===== config.mk =====
export PLATFORM = asap7
export DESIGN_NAME = alu_result_select_pipe
export DESIGN_NICKNAME = d
export VERILOG_FILES = /design/src/rtl/alu_pkg.sv /design/src/rtl/skid_buffer.sv /design/src/rtl/alu_result_select_pipe.sv
export SDC_FILE = /design/constraint.sdc
export NUM_CORES = 1
export LEC_CHECK = 0
export BUFFER_PORTS_ARGS = -buffer_cell BUFx2_ASAP7_75t_R
export CAP_MARGIN = 10
export CORE_MARGIN = 1
export CORE_UTILIZATION = 39
export CORNER = TC
export DETAILED_ROUTE_END_ITERATION = 7
export SLEW_MARGIN = 10
export SYNTH_ARGS = -nofsm -noshare
export SYNTH_HDL_FRONTEND = slang
export SYNTH_SLANG_ARGS = --single-unit

===== constraint.sdc =====
# times in ps, capacitances in fF
create_clock -name clk -period 440 [get_ports clk]
set_input_delay 44 -clock clk [delete_from_list [all_inputs] [get_ports clk]]
set_output_delay 44 -clock clk [all_outputs]
set_load 1 [all_outputs]

===== src/rtl/alu_pkg.sv =====
// Shared definitions for the ALU logic-result selection path: slot indices,
// select-width derivation and the registered payload layout.
package alu_pkg;

   localparam int unsigned OP_AND = 0;
   localparam int unsigned OP_OR  = 1;
   localparam int unsigned OP_XOR = 2;
   localparam int unsigned OP_NOR = 3;

   // A single-input-pair selector still needs one select bit.
   function automatic int unsigned sel_width(input int unsigned num_in);
      return (num_in <= 2) ? 1 : $clog2(num_in);
   endfunction

   // Payload packed MSB->LSB as {data, zero, err, sel}.
   function automatic int unsigned pay_width(input int unsigned width, input int unsigned sel_w);
      return width + 2 + sel_w;
   endfunction

endpackage


===== src/rtl/skid_buffer.sv =====
// Two-entry valid/ready skid buffer: main register M drives the outputs and
// skid register S absorbs one beat so in_ready never depends on out_ready.
module skid_buffer #(
   parameter int unsigned W = 8
) (
   input  logic         clk,
   input  logic         rst_n,
   input  logic [W-1:0] in_pay,
   input  logic         in_valid,
   output logic         in_ready,
   output logic [W-1:0] out_pay,
   output logic         out_valid,
   input  logic         out_ready
);

   typedef enum logic [1:0] {EMPTY, ONE, FULL} state_t;

   state_t       st;
   logic [W-1:0] m_pay;
   logic [W-1:0] s_pay;
   logic         acc;
   logic         drn;

   assign out_valid = (st != EMPTY);
   assign out_pay   = m_pay;
   assign in_ready  = rst_n & (st != FULL);
   assign acc       = in_valid & in_ready;
   assign drn       = out_valid & out_ready;

   always_ff @(posedge clk) begin
      if (!rst_n) begin
         st    <= EMPTY;
         m_pay <= '0;
         s_pay <= '0;
      end else begin
         case (st)
            EMPTY: begin
               if (acc) begin
                  m_pay <= in_pay;
                  st    <= ONE;
               end
            end
            ONE: begin
               if (acc && drn) begin
                  m_pay <= in_pay;
               end else if (acc) begin
                  s_pay <= in_pay;
                  st    <= FULL;
               end else if (drn) begin
                  st <= EMPTY;
               end
            end
            FULL: begin
               if (drn) begin
                  m_pay <= s_pay;
                  st    <= ONE;
               end
            end
            default: st <= EMPTY;
         endcase
      end
   end

endmodule


===== src/rtl/alu_result_select_pipe.sv =====
// Pipelined ALU logic-result selector: picks one of NUM_IN candidates, flags
// zero/out-of-range, and registers the beat behind a skid buffer.
module alu_result_select_pipe
   import alu_pkg::*;
#(
   parameter  int unsigned WIDTH  = 32,
   parameter  int unsigned NUM_IN = 4,
   localparam int unsigned SEL_W  = sel_width(NUM_IN)
) (
   input  logic                    clk,
   input  logic                    rst_n,
   input  logic [NUM_IN*WIDTH-1:0] in_data,
   input  logic [SEL_W-1:0]        in_sel,
   input  logic                    in_valid,
   output logic                    in_ready,
   output logic [WIDTH-1:0]        out_data,
   output logic                    out_zero,
   output logic                    out_err,
   output logic [SEL_W-1:0]        out_sel,
   output logic                    out_valid,
   input  logic                    out_ready
);

   localparam int unsigned PW = pay_width(WIDTH, SEL_W);

   logic [WIDTH-1:0] sel_data;
   logic             sel_err;
   logic [PW-1:0]    in_pay;
   logic [PW-1:0]    out_pay;

   // err starts set and is cleared only by a matching slot, so unmatched
   // select codes (NUM_IN not a power of two) yield data 0 with err=1.
   always_comb begin
      sel_data = '0;
      sel_err  = 1'b1;
      for (int unsigned k = 0; k < NUM_IN; k++) begin
         if (in_sel == SEL_W'(k)) begin
            sel_data = in_data[k*WIDTH +: WIDTH];
            sel_err  = 1'b0;
         end
      end
   end

   assign in_pay = {sel_data, ~|sel_data, sel_err, in_sel};

   skid_buffer #(
      .W(PW)
   ) u_skid (
      .clk       (clk),
      .rst_n     (rst_n),
      .in_pay    (in_pay),
      .in_valid  (in_valid),
      .in_ready  (in_ready),
      .out_pay   (out_pay),
      .out_valid (out_valid),
      .out_ready (out_ready)
   );

   assign {out_data, out_zero, out_err, out_sel} = out_pay;

endmodule


**Word-level counts from Yosys, hierarchy flattened**

Cells that the tools add are included.

- Register bits: 74
- Bits of input ports: 134
- Output and inout port bits: 38
- Logic and storage cells: 46

- Equality and inequality tests: 11
- Multiplexer cells: 18
- Bitwise operators: 4
- Reductions and logical operators: 10

Operators with widths:

| operator | number |
|---|---|
| $mux 32 | 4 |
| $mux 36 | 3 |
| $pmux 36 s3 | 1 |
| $reduce_or 32->1 | 1 |
| $mux 2 | 5 |
| $reduce_and 4->1 | 2 |
| $eq 2x2->1 const B | 3 |
| $ne 2x1->1 const B | 3 |
| $pmux 2 s3 | 1 |
| $eq 2x1->1 const B | 2 |
| $logic_not 2->1 | 2 |
| $mux 1 | 4 |
| $ne 2x2->1 const B | 2 |
| $and 1x1->1 | 3 |
| $ne 3x1->1 const B | 1 |
| $reduce_and 3->1 | 1 |
| $reduce_bool 3->1 | 1 |
| $reduce_bool 2->1 | 1 |
| $logic_and 1x1->1 | 1 |
| $logic_not 1->1 | 1 |
| $not 1->1 | 1 |

**Longest topological paths before layout**

Gate-level depths: netlist of run 1.

- Depth after elaboration: 9
- Gate-level depth with buffers: 8
- Gate-level depth less buffers: 6

**By module**

A second synthesis of run 1 with hierarchy kept.

- Cell total of the unflattened synthesis: 729
- Area total of the unflattened synthesis: 77.580 um^2

Modules (own cells, without submodules):

| module | instances | cells an instance | area an instance (um^2) | sequential area each (um^2) |
|---|---|---|---|---|
| skid_buffer | 1 | 461 | 53.990 | 21.578 |
| alu_result_select_pipe | 1 | 268 | 23.590 | 0.000 |

**Least setup slack after synthesis of run 1**

OpenSTA, ideal clock, no wires.

- Kind: register to register
- Start: register u_skid.st[1]
- End: register u_skid.m_pay[0] (netlist: u_skid.out_pay[0])
- Library setup time: 20.9 ps
- Data arrival time: 250.2 ps
- Required time: 419.1 ps
- Path slack: 168.9 ps
- Cell stages (with the launch flop): 8
- Path buffers: 2
- Period minus slack after synthesis: 271.1 ps
- Cells stage by stage: DFFHQNx1 -> AND2x2 -> AO21x1 -> AO22x1 -> OR2x2 -> BUFx2 -> BUFx3 -> OAI22x1

- Word-level cells in the longest chain between the ends: 6
- Elaborated cells on any way between the ends: 15
- Classes of those cells: eq/ne: 6; mux: 1; bitwise: 3; reduce/logical: 5

Ends and longest elaborated chain:

| what | line | source |
|---|---|---|
| start: declaration | skid_buffer.sv:18 | `state_t st;` |
| start signal: assignment | skid_buffer.sv:32 | `st <= EMPTY;` |
| start signal: assignment | skid_buffer.sv:40 | `st <= ONE;` |
| start signal: assignment | skid_buffer.sv:48 | `st <= FULL;` |
| $ne 2x2->1 | skid_buffer.sv:26 | `assign in_ready = rst_n & (st != FULL);` |
| $and 1x1->1 | skid_buffer.sv:26 |  |
| $and 1x1->1 | skid_buffer.sv:27 | `assign acc = in_valid & in_ready;` |
| $logic_and 1x1->1 | skid_buffer.sv:44 | `if (acc && drn) begin` |
| $ne 2x1->1 (no source line) | n/a |  |
| $reduce_and 4->1 (no source line) | n/a |  |
| end signal: assignment | skid_buffer.sv:39 | `m_pay <= in_pay;` |
| end signal: assignment | skid_buffer.sv:45 | `m_pay <= in_pay;` |
| end signal: assignment | skid_buffer.sv:55 | `m_pay <= s_pay;` |
| end: declaration | skid_buffer.sv:19 | `logic [W-1:0] m_pay;` |

Parallel ways exist; a longest one is shown, timed or not.
A chain may end at the register's enable or synchronous reset.

**Final worst setup path of run 1**

- Start: register u_skid.st[1]
- End: output port in_ready

- Word-level cells in the longest chain between the ends: 2

Ends and longest elaborated chain:

| what | line | source |
|---|---|---|
| $ne 2x2->1 | skid_buffer.sv:26 |  |
| $and 1x1->1 | skid_buffer.sv:26 |  |
| end: declaration | alu_result_select_pipe.sv:15 | `output logic in_ready,` |

Every way passes these cells.

==> metrics.md, run 1 <==
| Metric | Value |
|---|---|
| Yosys cell types | 26 |
| Hold Crit Class | in -> reg |
| Port Buffers | about 170 |
| Hold Crit Endpoint | u_skid.st[1]$_SDFFE_PN0P_ |
| M4 wire length | roughly 180 um |
| Number of setup violations in the final report | 0 |
| CTS tree | done |
| Clock Sink Count | 73 |
| Max H-tree Level | 3 |
| Via total after detailed routing | ~5,700 |
| Area share of the largest cell type after synthesis | 31.1% |
| Main area contributors after synthesis | DFFHQNx1 31%, OA211x2 11%, NAND2x1 8.8%, OA21x2 8.4%, INVx1 7.3% |
| Critical Setup Path Class | reg -> out |
| Min Tclk post-route | 363 ps |
| DP Wirelength | approximately 1400 um |
| Setup Buffers After CTS | 0 |
| Max cap viols | 0 |
| CORE AREA | 171 um2 |
| Synth area leader | DFFHQNx1 |
| Slew @ Worst Pin | about 190 ps |
| Max-slew violation count | 0 |
| Share of synthesized registers carrying an async set or reset | 0% |
| Number of global-route vias before repair | around 5,500 |
| Ports | roughly 170 |
| DRC violations left | 0 |
| Critical path startpoint category | register |
| Critical path capture point type | output pin |
| Wirelength, routed | around 1700 um |
| Antenna cells | 0 |
| Cell chain of the critical path | INVx1 > NAND2x1 > AND2x2 > BUFx2 |
| Post-synthesis net count | slightly above 700 |
| Leak | roughly 70 nW |
| DRT iter0 DRCs | ~130 |
| Worst path slowest cell | DFFHQNx1 |
| Fmax | roughly 2800 MHz |
| Gpl congestion | about 0.56 |
| Nets | 863 |
| Clock transition at path regs | about 22 ps |
| Share of layout cells above drive strength 1 | roughly 47% |
| Vias per std cell | slightly below 7 |
| Worst Setup Slack, final | about 77 ps |
| Worst endpoint data arrival time | 319 ps |
| Clk Tree Root Cell | BUFx4 |
| Seq cells post-synth | 73 |
| Most used DFF post-synth | DFFHQNx1 |
| Largest net degree at the start of global routing | between 40 and 50 |
| Final period utilization | just over 80% |
| Avg WL per Cell | between 2 and 2.5 um |
| DR WL M3 | 685 um |
| Setup Total Neg Slack | 0 ps |
| R2r setup slk | 90 ps |
| Syn Area/Cell | 0.118 um2 |
| GRT Total Usage | under 10% |
| GRT overflow | 0 |
| Drt pass-1 iters | 4 |
| Die Height | 15.2 um |
| Finished Layout Cells | 829 |
| Routed M2 length | between 700 and 800 um |
| Starting Density | 40.0% |
| Antenna Nets Post-Route | 0 |
| Die Wd | between 15 and 20 um |
| Pre-CTS WS | a little over 90 ps |
| Pwr/cell area | 5970 mW/mm2 |
| Area grow syn2layout | 21.4% |
| Syn. warnings | 1 |
| Critical Path RT | between 300 and 400 ps |
| Syn Inst Count | 580 |
| Clock Latency Late Sink | between 60 and 70 ps |
| RSZ-0062 raised after global routing | false |
| Design Power | about 0.0005 W |
| Placed insts | between 800 and 900 |
| Status | finished clean |
| CP peak stage delay | between 90 and 100 ps |
| Cts hold-fix bufs | 0 |
| Sequential fraction of the synthesis area | between 30% and 40% |
| Max clock buf depth | 2 |
| Storage element area | about 21 um2 |
| Max_slew headroom | a little over two fifths |
| Worst Hold Depth | 3 |
| Multi-input gate area | between 30 and 40 um2 |
| Final hold slack | around 16 ps |
| Fillcell total | roughly 870 |
| Peak supply drop | 0.00183 V |
| Num CTS Buffers | 9 |
| R2R depth | 6 |
| Final hold viol count | 0 |
| Reg-to-Reg End | u_skid.out_pay[31]$_SDFFE_PN0P_ |
| First-pass GRT wire length | about 2700 um |
| Rows | 48 |
| Hold Startpoint | out_ready |
| Die ar. | approximately 230 um2 |
| Cts repair resizes | 0 |
| Critical R2R Launch | u_skid.st[1]$_SDFFE_PN0P_ |
| Netlist Area Pre-Place | roughly 70 um2 |
| Crit path max fanout | 15 |
| Layout Skew | 3.72 ps |
## cells in the final DEF, fill, tap and decap left out
cell type  count
BUFx10         3
NAND2x1       69
OAI22x1       34
BUFx4          9
AO21x2         2
DFFHQNx1      73
OA211x2       66
NOR2x1        10
AND4x1         1
BUFx3          7
AO22x1         2
OA21x2        56
INVx1        114
AND2x2         4
OR3x1         33
BUFx2        172
AND5x1         4
OR2x2          1
INVx3          2
INVx2          1
AOI211x1      24
AND3x1         4
AO21x1        20
BUFx6f         6
OR5x1          2
OAI21x1        2
OA22x2        12
## logic make-up (layout without fill, tap and decap cells)
kind of cell	Yosys count	in the layout	share of synthesized area [%]
AOI/OAI and AO/OA	218	218	39.2
buffers and inverters	161	314	13.0
and+or+nand+nor	128	128	16.7
DFF	73	73	31.1
## synth_stat cells, types with 2 or more instances
master and count:
INVx1 114, OAI21x1 2, OA21x2 56, AO21x1 20, DFFHQNx1 73, OAI22x1 34, AO22x1 2, OR5x1 2
NOR2x1 10, OA22x2 12, OR3x1 33, AO21x2 2, AND2x2 4, AND5x1 4, AOI211x1 24, BUFx3 6
BUFx2 35, BUFx6f 3, NAND2x1 69, AND3x1 4, OA211x2 66
## power by group
part | switching [W] | internal [W]
Combinational | 0.0000657 | 0.0000708
Sequential | 0.00000944 | 0.000213
Clock | 0.0000661 | 0.0000705
Total | 0.000141 | 0.000354
## flip-flops by register name (all words and copies together) (netlist names)
register and flops:
u_skid.s_pay 35, u_skid.out_pay 36, u_skid.st 2
## per-layer routing
metal	up-vias	GRT usage, %	share of wire, %
M1	2292	-	-
M2	2962	22.6	44
M3	335	14.7	40
M4	83	3.64	10
M5	0	3.47	5.1
M6	0	0	0
M7	-	0	0
## stage by stage
step | utilization (%) | instance area (um2)
6_report | 48.6 | 83.0
3_5_place_dp | 47.6 | 81.2
3_3_place_gp | 47.6 | 81.2
5_1_grt | 48.6 | 83.0
2_1_floorplan | - | 68.3
4_1_cts | 48.6 | 83.0
## critical path: cells and delay by family (launching register included)
kind                   cells  cell delay (ps)
AND/OR/NAND/NOR            2              106
flip-flops                 1               91
buffers and inverters      2               56
## worst max path at each step
stage / from / to
2_1_floorplan: u_skid.st[1]$_SDFFE_PN0P_ / u_skid.out_pay[0]$_SDFFE_PN0P_
3_3_place_gp: in_sel[0] / u_skid.s_pay[3]$_SDFFE_PN0P_
3_5_place_dp: in_sel[0] / u_skid.s_pay[3]$_SDFFE_PN0P_
4_1_cts: u_skid.st[1]$_SDFFE_PN0P_ / in_ready
5_1_grt: u_skid.st[1]$_SDFFE_PN0P_ / in_ready
6_report: u_skid.st[1]$_SDFFE_PN0P_ / in_ready
## area by class of cell
| cell class | instances | share of cell area, % |
|---|---|---|
| Multi-Input combinational cell | 346 | 46.0 |
| Clock buffer | 14 | 2.02 |
| Tap cell | 96 | 3.37 |
| Sequential cell | 73 | 25.7 |
| Inverter | 116 | 6.17 |
| Clock inverter | 1 | 0.0878 |
| Timing Repair Buffer | 183 | 16.7 |
(Power assumes the default switching activity.)
==> run 2: changes to the inputs <==
--- a/config.mk
+++ b/config.mk
@@ -5,6 +5,7 @@
 export SDC_FILE = /design/constraint.sdc
 export NUM_CORES = 1
 export LEC_CHECK = 0
+export ABC_AREA = 1
 export BUFFER_PORTS_ARGS = -buffer_cell BUFx2_ASAP7_75t_R
 export CAP_MARGIN = 10
 export CORE_MARGIN = 1
==> constraint.sdc (replaced) <==
# times in ps, capacitances in fF
create_clock -name clk -period 370 [get_ports clk]
set_input_delay 37 -clock clk [delete_from_list [all_inputs] [get_ports clk]]
set_output_delay 37 -clock clk [all_outputs]
set_load 1 [all_outputs]
==> metrics.md, run 2 <==
| Metric | Value |
|---|---|
| Crit path max fanout | 20 (+5) |
| Max_slew headroom | 61.2% (+19 points) |
| Num CTS Buffers | 9 (unchanged) |
| R2r setup slk | 56 ps (-34 ps) |
| Max-slew violation count | 0 (unchanged) |
| Commonest cells in the netlist | 202 x NAND2x1, 99 x INVx1, 73 x DFFHQNx1, 55 x NAND3x1, 49 x NOR2x1 |
| Gpl congestion | 0.577 (+2.3%) |
| Max cap viols | 0 (unchanged) |
| Post-layout util | 48.3% (-0.28 points) |
| CTS tree | done |
| Pint | 0.000402 W (+14%) |
| Net switching fraction of the power | 30.5% (+2.0 points) |
| Leak | 74.2 nW (+9.1%) |
| Layout Skew | 3.14 ps (-0.582 ps) |
| Worst path slowest cell | DFFHQNx1 |
| Largest net degree at the start of global routing | 50 (+19%) |
| RSZ-0062 raised after global routing | false |
| Area share of the largest cell type after synthesis | 28.5% (-2.7 points) |
| Worst endpoint data arrival time | 364 ps (+45 ps) |
| Clock transition at path regs | 22 ps (about the same) |
| Antenna cells | 0 (unchanged) |
| Worst path bufs/invs | 2 (unchanged) |
| DRC violations left | 0 (unchanged) |
| Critical R2R Launch | u_skid.st[1]$_SDFFE_PN0P_ |
| Wirelength, routed | 1760 um (+2.9%) |
| Pwr/cell area | 6440 mW/mm2 (+7.8%) |
| Peak supply drop | 0.00186 V (+1.7%) |
| Share of synthesized registers carrying an async set or reset | 0% (unchanged) |
| Syn Area/Cell | 0.115 um2 (-2.3%) |
| Antenna Nets Post-Route | 0 (unchanged) |
| Nets | 939 (+8.8%) |
| Gate power share | 26.3% (-1.3 points) |
| Clk pwr share | 30.4% (+2.8 points) |
| Final period utilization | between 80% and 90% |
| Max H-tree Level | 3 (unchanged) |
| CORE AREA | 186 um2 (+8.9%) |
| GRT overflow | 0 (unchanged) |
| First-pass GRT wire length | 2720 um (+2.7%) |
| Reg-to-Reg End | u_skid.out_pay[28]$_SDFFE_PN0P_ |
| Number of setup violations in the final report | 0 (unchanged) |
| Sequential fraction of the synthesis area | 28.5% (-2.7 points) |
| Die Wd | 15.8 um (+4.0%) |
| Syn. warnings | 1 (unchanged) |
| Critical path capture point type | register |
| Placed insts | 894 (+9.8%) |
| Synth area leader | DFFHQNx1 |
| Final hold viol count | 0 (unchanged) |
| Switching Power | 0.000176 W (+25%) |
| Max clock buf depth | 2 (unchanged) |
| Worst Hold Depth | 3 (unchanged) |
| Slew @ Worst Pin | 124 ps (-61.4 ps) |
| Cell chain of the critical path | NAND2x1 > AND2x2 > INVx1 > OA21x2 > NAND2x1 > INVx1 > AO32x1 |
| Most used DFF post-synth | DFFHQNx1 |
| Post-synthesis net count | 783 (+9.7%) |
| DP Wirelength | 1430 um (+5.3%) |
| Starting Density | 40.2% (+0.19 points) |
| Fmax | 3190 MHz |
| Port Buffers | 171 (unchanged) |
| Share of layout cells above drive strength 1 | 32.6% (-14 points) |
| CP peak stage delay | 78 ps (-13 ps) |
| Max FFs per register | 36 (unchanged) |
| Yosys cell types | 22 (-15%) |
| GRT Total Usage | 8.54% (-0.43 points) |
| Rows | 50 (+4.2%) |
| Seq cells post-synth | 73 (unchanged) |
| Sequential share of power | 43.3% (-1.6 points) |
| Hold Crit Endpoint | u_skid.st[0]$_SDFFE_PN0P_ |
| Commonest non-fill, non-tap cell in the layout | NAND2x1 |
| Min Tclk post-route | ~310 ps |
| Area grow syn2layout | 20.2% |
| Critical Setup Path Class | reg -> reg |
| Clock Sink Count | 73 (unchanged) |
| Setup Buffers After CTS | 0 (unchanged) |
| Ports | 172 (unchanged) |
| Design Power | 0.000578 W (+17%) |
| Finished Layout Cells | 910 (+9.8%) |
| Vias per std cell | 6.34 (-7.4%) |
| Cts hold-fix bufs | 0 (unchanged) |
| Hold Crit Class | in -> reg |
| Placed Area | 87.9 um2 (+8.1%) |
| DRT iter0 DRCs | 121 (-9.7%) |
| Fillcell total | 1,026 (+18%) |
| Critical Path RT | 421 ps (+25 ps) |
| Via total after detailed routing | 5,765 (+1.6%) |
| Syn Inst Count | 649 (+12%) |
| Commonest cells after routing, fill and taps aside | 202 x NAND2x1, 172 x BUFx2, 98 x INVx1 |
| Clock Latency Late Sink | 63 ps (about the same) |
| Post-layout instance area | 89.8 um2 (+8.2%) |
| R2R depth | 7 (+1) |
| Status | finished clean |
| Cell with the most instances after synthesis | NAND2x1 |
| Setup Total Neg Slack | 0 ps (unchanged) |
| Main area contributors after synthesis | DFFHQNx1 28%, NAND2x1 24%, NAND3x1 12%, INVx1 5.8%, NOR2x1 5.7% |
| Worst path top cell family by delay | compound AO/OA/AOI/OAI gates |
| Die ar. | 251 um2 (+8.1%) |
| Critical path startpoint category | register |
| Clk Tree Root Cell | BUFx4 |
| Cts repair resizes | 0 (unchanged) |
| Netlist Area Pre-Place | 74.7 um2 (+9.4%) |
| Number of global-route vias before repair | 5,496 (+0.60%) |
| Die Height | 15.8 um (+4.0%) |
| Drt pass-1 iters | 3 (-1) |
| Hold Startpoint | out_ready |
| Avg WL per Cell | 1.93 um (-6.3%) |
## run 2: cell types whose count changed after synthesis, moves of 15 or more
| cell | previous run | this run |
|---|---|---|
| AO32x1 | 0 | 32 |
| AOI211x1 | 24 | 0 |
| INVx1 | 114 | 99 |
| NAND2x1 | 69 | 202 |
| NAND3x1 | 0 | 55 |
| NOR2x1 | 10 | 49 |
| OA211x2 | 66 | 33 |
| OA21x2 | 56 | 16 |
| OAI21x1 | 2 | 23 |
| OAI22x1 | 34 | 0 |
| OR3x1 | 33 | 0 |
## run 2: logic make-up after synthesis
kind of cell / count (synthesis) / share of synthesized area [%]
AO/OA/AOI/OAI: 116 / 17.6
flip-flops: 73 / 28.5
buffers and inverters: 145 / 11.5
AND/OR/NAND/NOR: 315 / 42.5
## run 2: worst max-delay path by stage
stage / cells past startpoint / slack, ps / end / startpoint
finish: 7 / 56 / u_skid.out_pay[28]$_SDFFE_PN0P_ / u_skid.st[1]$_SDFFE_PN0P_
global route: 7 / 42 / u_skid.out_pay[23]$_SDFFE_PN0P_ / u_skid.st[1]$_SDFFE_PN0P_
CTS: 7 / 60 / u_skid.out_pay[35]$_SDFFE_PN0P_ / u_skid.st[1]$_SDFFE_PN0P_
detailed placement: 12 / 35 / u_skid.out_pay[3]$_SDFFE_PN0P_ / in_sel[0]
global placement: 12 / 41 / u_skid.out_pay[3]$_SDFFE_PN0P_ / in_sel[0]
floorplan: 7 / 111 / u_skid.s_pay[34]$_SDFFE_PN0P_ / u_skid.st[1]$_SDFFE_PN0P_
## run 2: area by class of cell
type,count,area (um2),share of cell area (%)
multi-input combinational,431,44.9,50.0
sequential,73,21.3,23.7
timing repair buffer,188,14.1,15.7
inverter,102,4.64,5.16
tap,100,2.92,3.25
clock buffer,13,1.75,1.95
clock inverter,3,0.219,0.243
## run 2: routing by layer
metal  global-route usage (%)  up-vias  routed length [um]
M7                          0        -                   0
M6                          0        0                   0
M5                       2.88        0                  94
M4                       3.59       85                 185
M3                       14.4      367                 716
M2                       21.2     2924                 762
M1                          -     2389                   -
## run 2: worst register-to-register path, stage delays in order, from the launching register on
cell and delay [ps]:
DFFHQNx1 78, NAND2x1 19, AND2x2 26, INVx1 9, OA21x2 44, NAND2x1 23, INVx1 58, AO32x1 44
## run 2: stage by stage
stage	worst slack, ps	hold slack, ps
6_report	56.4	18.4
5_1_grt	42.1	14.7
4_1_cts	59.6	16.1
3_5_place_dp	35.3	55.8
3_3_place_gp	40.9	55.0
2_1_floorplan	111	53.4
## run 2: power groups by stage
stage | clock network (W) | registers [W] | logic [W]
global route | 0.000185 | 0.000251 | 0.000161
global placement | 0 | 0.000260 | 0.000152
CTS | 0.000177 | 0.000250 | 0.000153
floorplan | 0 | 0.000260 | 0.000107
finish | 0.000176 | 0.000250 | 0.000152
detailed placement | 0 | 0.000260 | 0.000153
==> run 3: changes to the inputs <==
==> constraint.sdc (replaced) <==
# times in ps, capacitances in fF
create_clock -name clk -period 324 [get_ports clk]
set_input_delay 32.4 -clock clk [delete_from_list [all_inputs] [get_ports clk]]
set_output_delay 32.4 -clock clk [all_outputs]
set_load 1 [all_outputs]
==> metrics.md, run 3 (synthesis results as in run 2) <==
| Metric | Value |
|---|---|
| Worst Hold Depth | 3 (unchanged) |
| Number of setup violations in the final report | 0 (unchanged) |
| Share of layout cells above drive strength 1 | 33.9% (+1.3 points) |
| Clock Sink Count | 73 (unchanged) |
| Ports | 172 (unchanged) |
| CORE AREA | 186 um2 (unchanged) |
| Pwr/cell area | 7410 mW/mm2 (+15%) |
| Antenna cells | 0 (unchanged) |
| Critical path capture point type | output pin |
| Hold Startpoint | out_ready |
| GRT Total Usage | 8.63% (+0.096 points) |
| RSZ-0062 raised after global routing | false |
| Final hold viol count | 0 (unchanged) |
| Max_slew headroom | 62.4% (+1.2 points) |
| Critical Path RT | 292 ps (-129 ps) |
| Die Height | 15.8 um (unchanged) |
| Die ar. | 251 um2 (unchanged) |
| Peak supply drop | 0.00284 V (+53%) |
| DRC violations left | 0 (unchanged) |
| Commonest non-fill, non-tap cell in the layout | NAND2x1 |
| Hold Crit Endpoint | u_skid.st[0]$_SDFFE_PN0P_ |
| Port Buffers | 171 (unchanged) |
| R2r setup slk | 34 ps (-22 ps) |
| Leak | 76.2 nW (+2.7%) |
| Nets | 956 (+1.8%) |
| CTS tree | done |
| Worst endpoint data arrival time | 273 ps (-92 ps) |
| Clock Latency Late Sink | 62 ps (about the same) |
| DR WL M3 | 752 um (+5.0%) |
| Avg WL per Cell | 1.91 um (-1.1%) |
| Status | finished clean |
| Fillcell total | 1,026 (unchanged) |
| Num CTS Buffers | 9 (unchanged) |
| Die Wd | 15.8 um (unchanged) |
| Max H-tree Level | 3 (unchanged) |
| Rows | 50 (unchanged) |
| Largest net degree at the start of global routing | 40 (-20%) |
| Max cap viols | 0 (unchanged) |
| Wirelength, routed | 1770 um (+0.63%) |
| Crit path max fanout | 21 (+5.0%) |
| Hold Crit Class | in -> reg |
| Cts hold-fix bufs | 0 (unchanged) |
| Critical path startpoint category | register |
| Max clock buf depth | 2 (unchanged) |
| Vias per std cell | 6.39 (+0.91%) |
| Max FFs per register | 36 (unchanged) |
| Slew @ Worst Pin | 120 ps (-3.86 ps) |
| First-pass GRT wire length | 2790 um (+2.4%) |
| Cts repair resizes | 0 (unchanged) |
| R2R depth | 7 (unchanged) |
| Antenna Nets Post-Route | 0 (unchanged) |
| DP Wirelength | 1440 um (+0.20%) |
| Area grow syn2layout | 22.3% |
| Clk Tree Root Cell | BUFx4 |
| Max-slew violation count | 0 (unchanged) |
| Routed M2 length | 731 um (-4.1%) |
| Number of global-route vias before repair | 5,724 (+4.1%) |
| Min Tclk post-route | 305 ps |
| Clock transition at path regs | 22 ps (about the same) |
| Starting Density | 40.2% (unchanged) |
| Gpl congestion | 0.578 (+0.17%) |
| Via total after detailed routing | 5,920 (+2.7%) |
| Drt pass-1 iters | 4 (+1) |
| Top routing layer in use | M5 |
| Layout Skew | 3.62 ps (+0.477 ps) |
| GRT overflow | 0 (unchanged) |
| Setup Buffers After CTS | 0 (unchanged) |
| Critical R2R Launch | u_skid.st[1]$_SDFFE_PN0P_ |
| Commonest cells after routing, fill and taps aside | 202 x NAND2x1, 173 x BUFx2, 98 x INVx1 |
| DRT iter0 DRCs | 120 (-0.83%) |
| Fmax | ~3300 MHz |
| Final hold slack | 12.8 ps (-5.63 ps) |
| Reg-to-Reg End | u_skid.out_pay[30]$_SDFFE_PN0P_ |
| M4 wire length | 197 um (+6.5%) |
| Critical Setup Path Class | reg -> out |
| Final period utilization | a little over nine tenths |
| Setup Total Neg Slack | 0 ps (unchanged) |
==> run 3: cell types whose count changed in the layout (fill, tap and decap cells not counted), sizes merged <==
cell  delta
INV      -3
BUF     +19
==> run 3: per-layer routing <==
layer  GRT usage (%)  up-vias
M7                 0        -
M5              2.78        0
M2              20.6     3063
M3              15.3      347
M4              3.78       88
M1                 -     2422
M6                 0        0
==> run 3: area by class of cell <==
type,count,area (um2),area share [%]
sequential,73,21.3,23.3
timing repair buffer,205,15.7,17.1
tap,100,2.92,3.19
multi-input combinational,431,44.9,49.1
inverter,102,4.64,5.07
clock buffer,15,2.03,2.22
==> run 3: critical path, stage by stage (launching register included) <==
cell      delay (ps)
DFFHQNx1          74
INVx1             18
NOR2x1            20
BUFx3             54
NOR2x1            19
BUFx2             23
==> run 3: power breakdown <==
group | switching [W] | leakage (nW) | total [W] | internal [W]
combinational | 0.000103 | 57.4 | 0.000183 | 0.0000797
sequential | 0.00000452 | 16.1 | 0.000286 | 0.000282
clock | 0.0000911 | 2.68 | 0.000209 | 0.000118
==> run 3: through the flow <==
step | instances | area, um2 | total power (W) | setup slack [ps] | util [%]
after floorplan | 649 | 74.7 | 0.000419 | 64.6 | -
after global placement | 911 | 89.4 | 0.000480 | 6.96 | 48.1
after detailed placement | 911 | 89.4 | 0.000481 | 0.768 | 48.1
after CTS | 926 | 91.4 | 0.000680 | 18.2 | 49.2
after global routing | 926 | 91.4 | 0.000698 | 7.90 | 49.2
final | 926 | 91.4 | 0.000678 | 19.0 | 49.2
==> run 3: how the worst max path moves through the flow <==
stage,to,slack [ps],startpoint
6_report,in_ready,19,u_skid.st[0]$_SDFFE_PN0P_
5_1_grt,in_ready,8,u_skid.st[0]$_SDFFE_PN0P_
4_1_cts,in_ready,18,u_skid.st[0]$_SDFFE_PN0P_
3_5_place_dp,u_skid.out_pay[3]$_SDFFE_PN0P_,0.8,in_sel[0]
3_3_place_gp,u_skid.out_pay[3]$_SDFFE_PN0P_,7,in_sel[0]
2_1_floorplan,u_skid.s_pay[34]$_SDFFE_PN0P_,65,u_skid.st[1]$_SDFFE_PN0P_
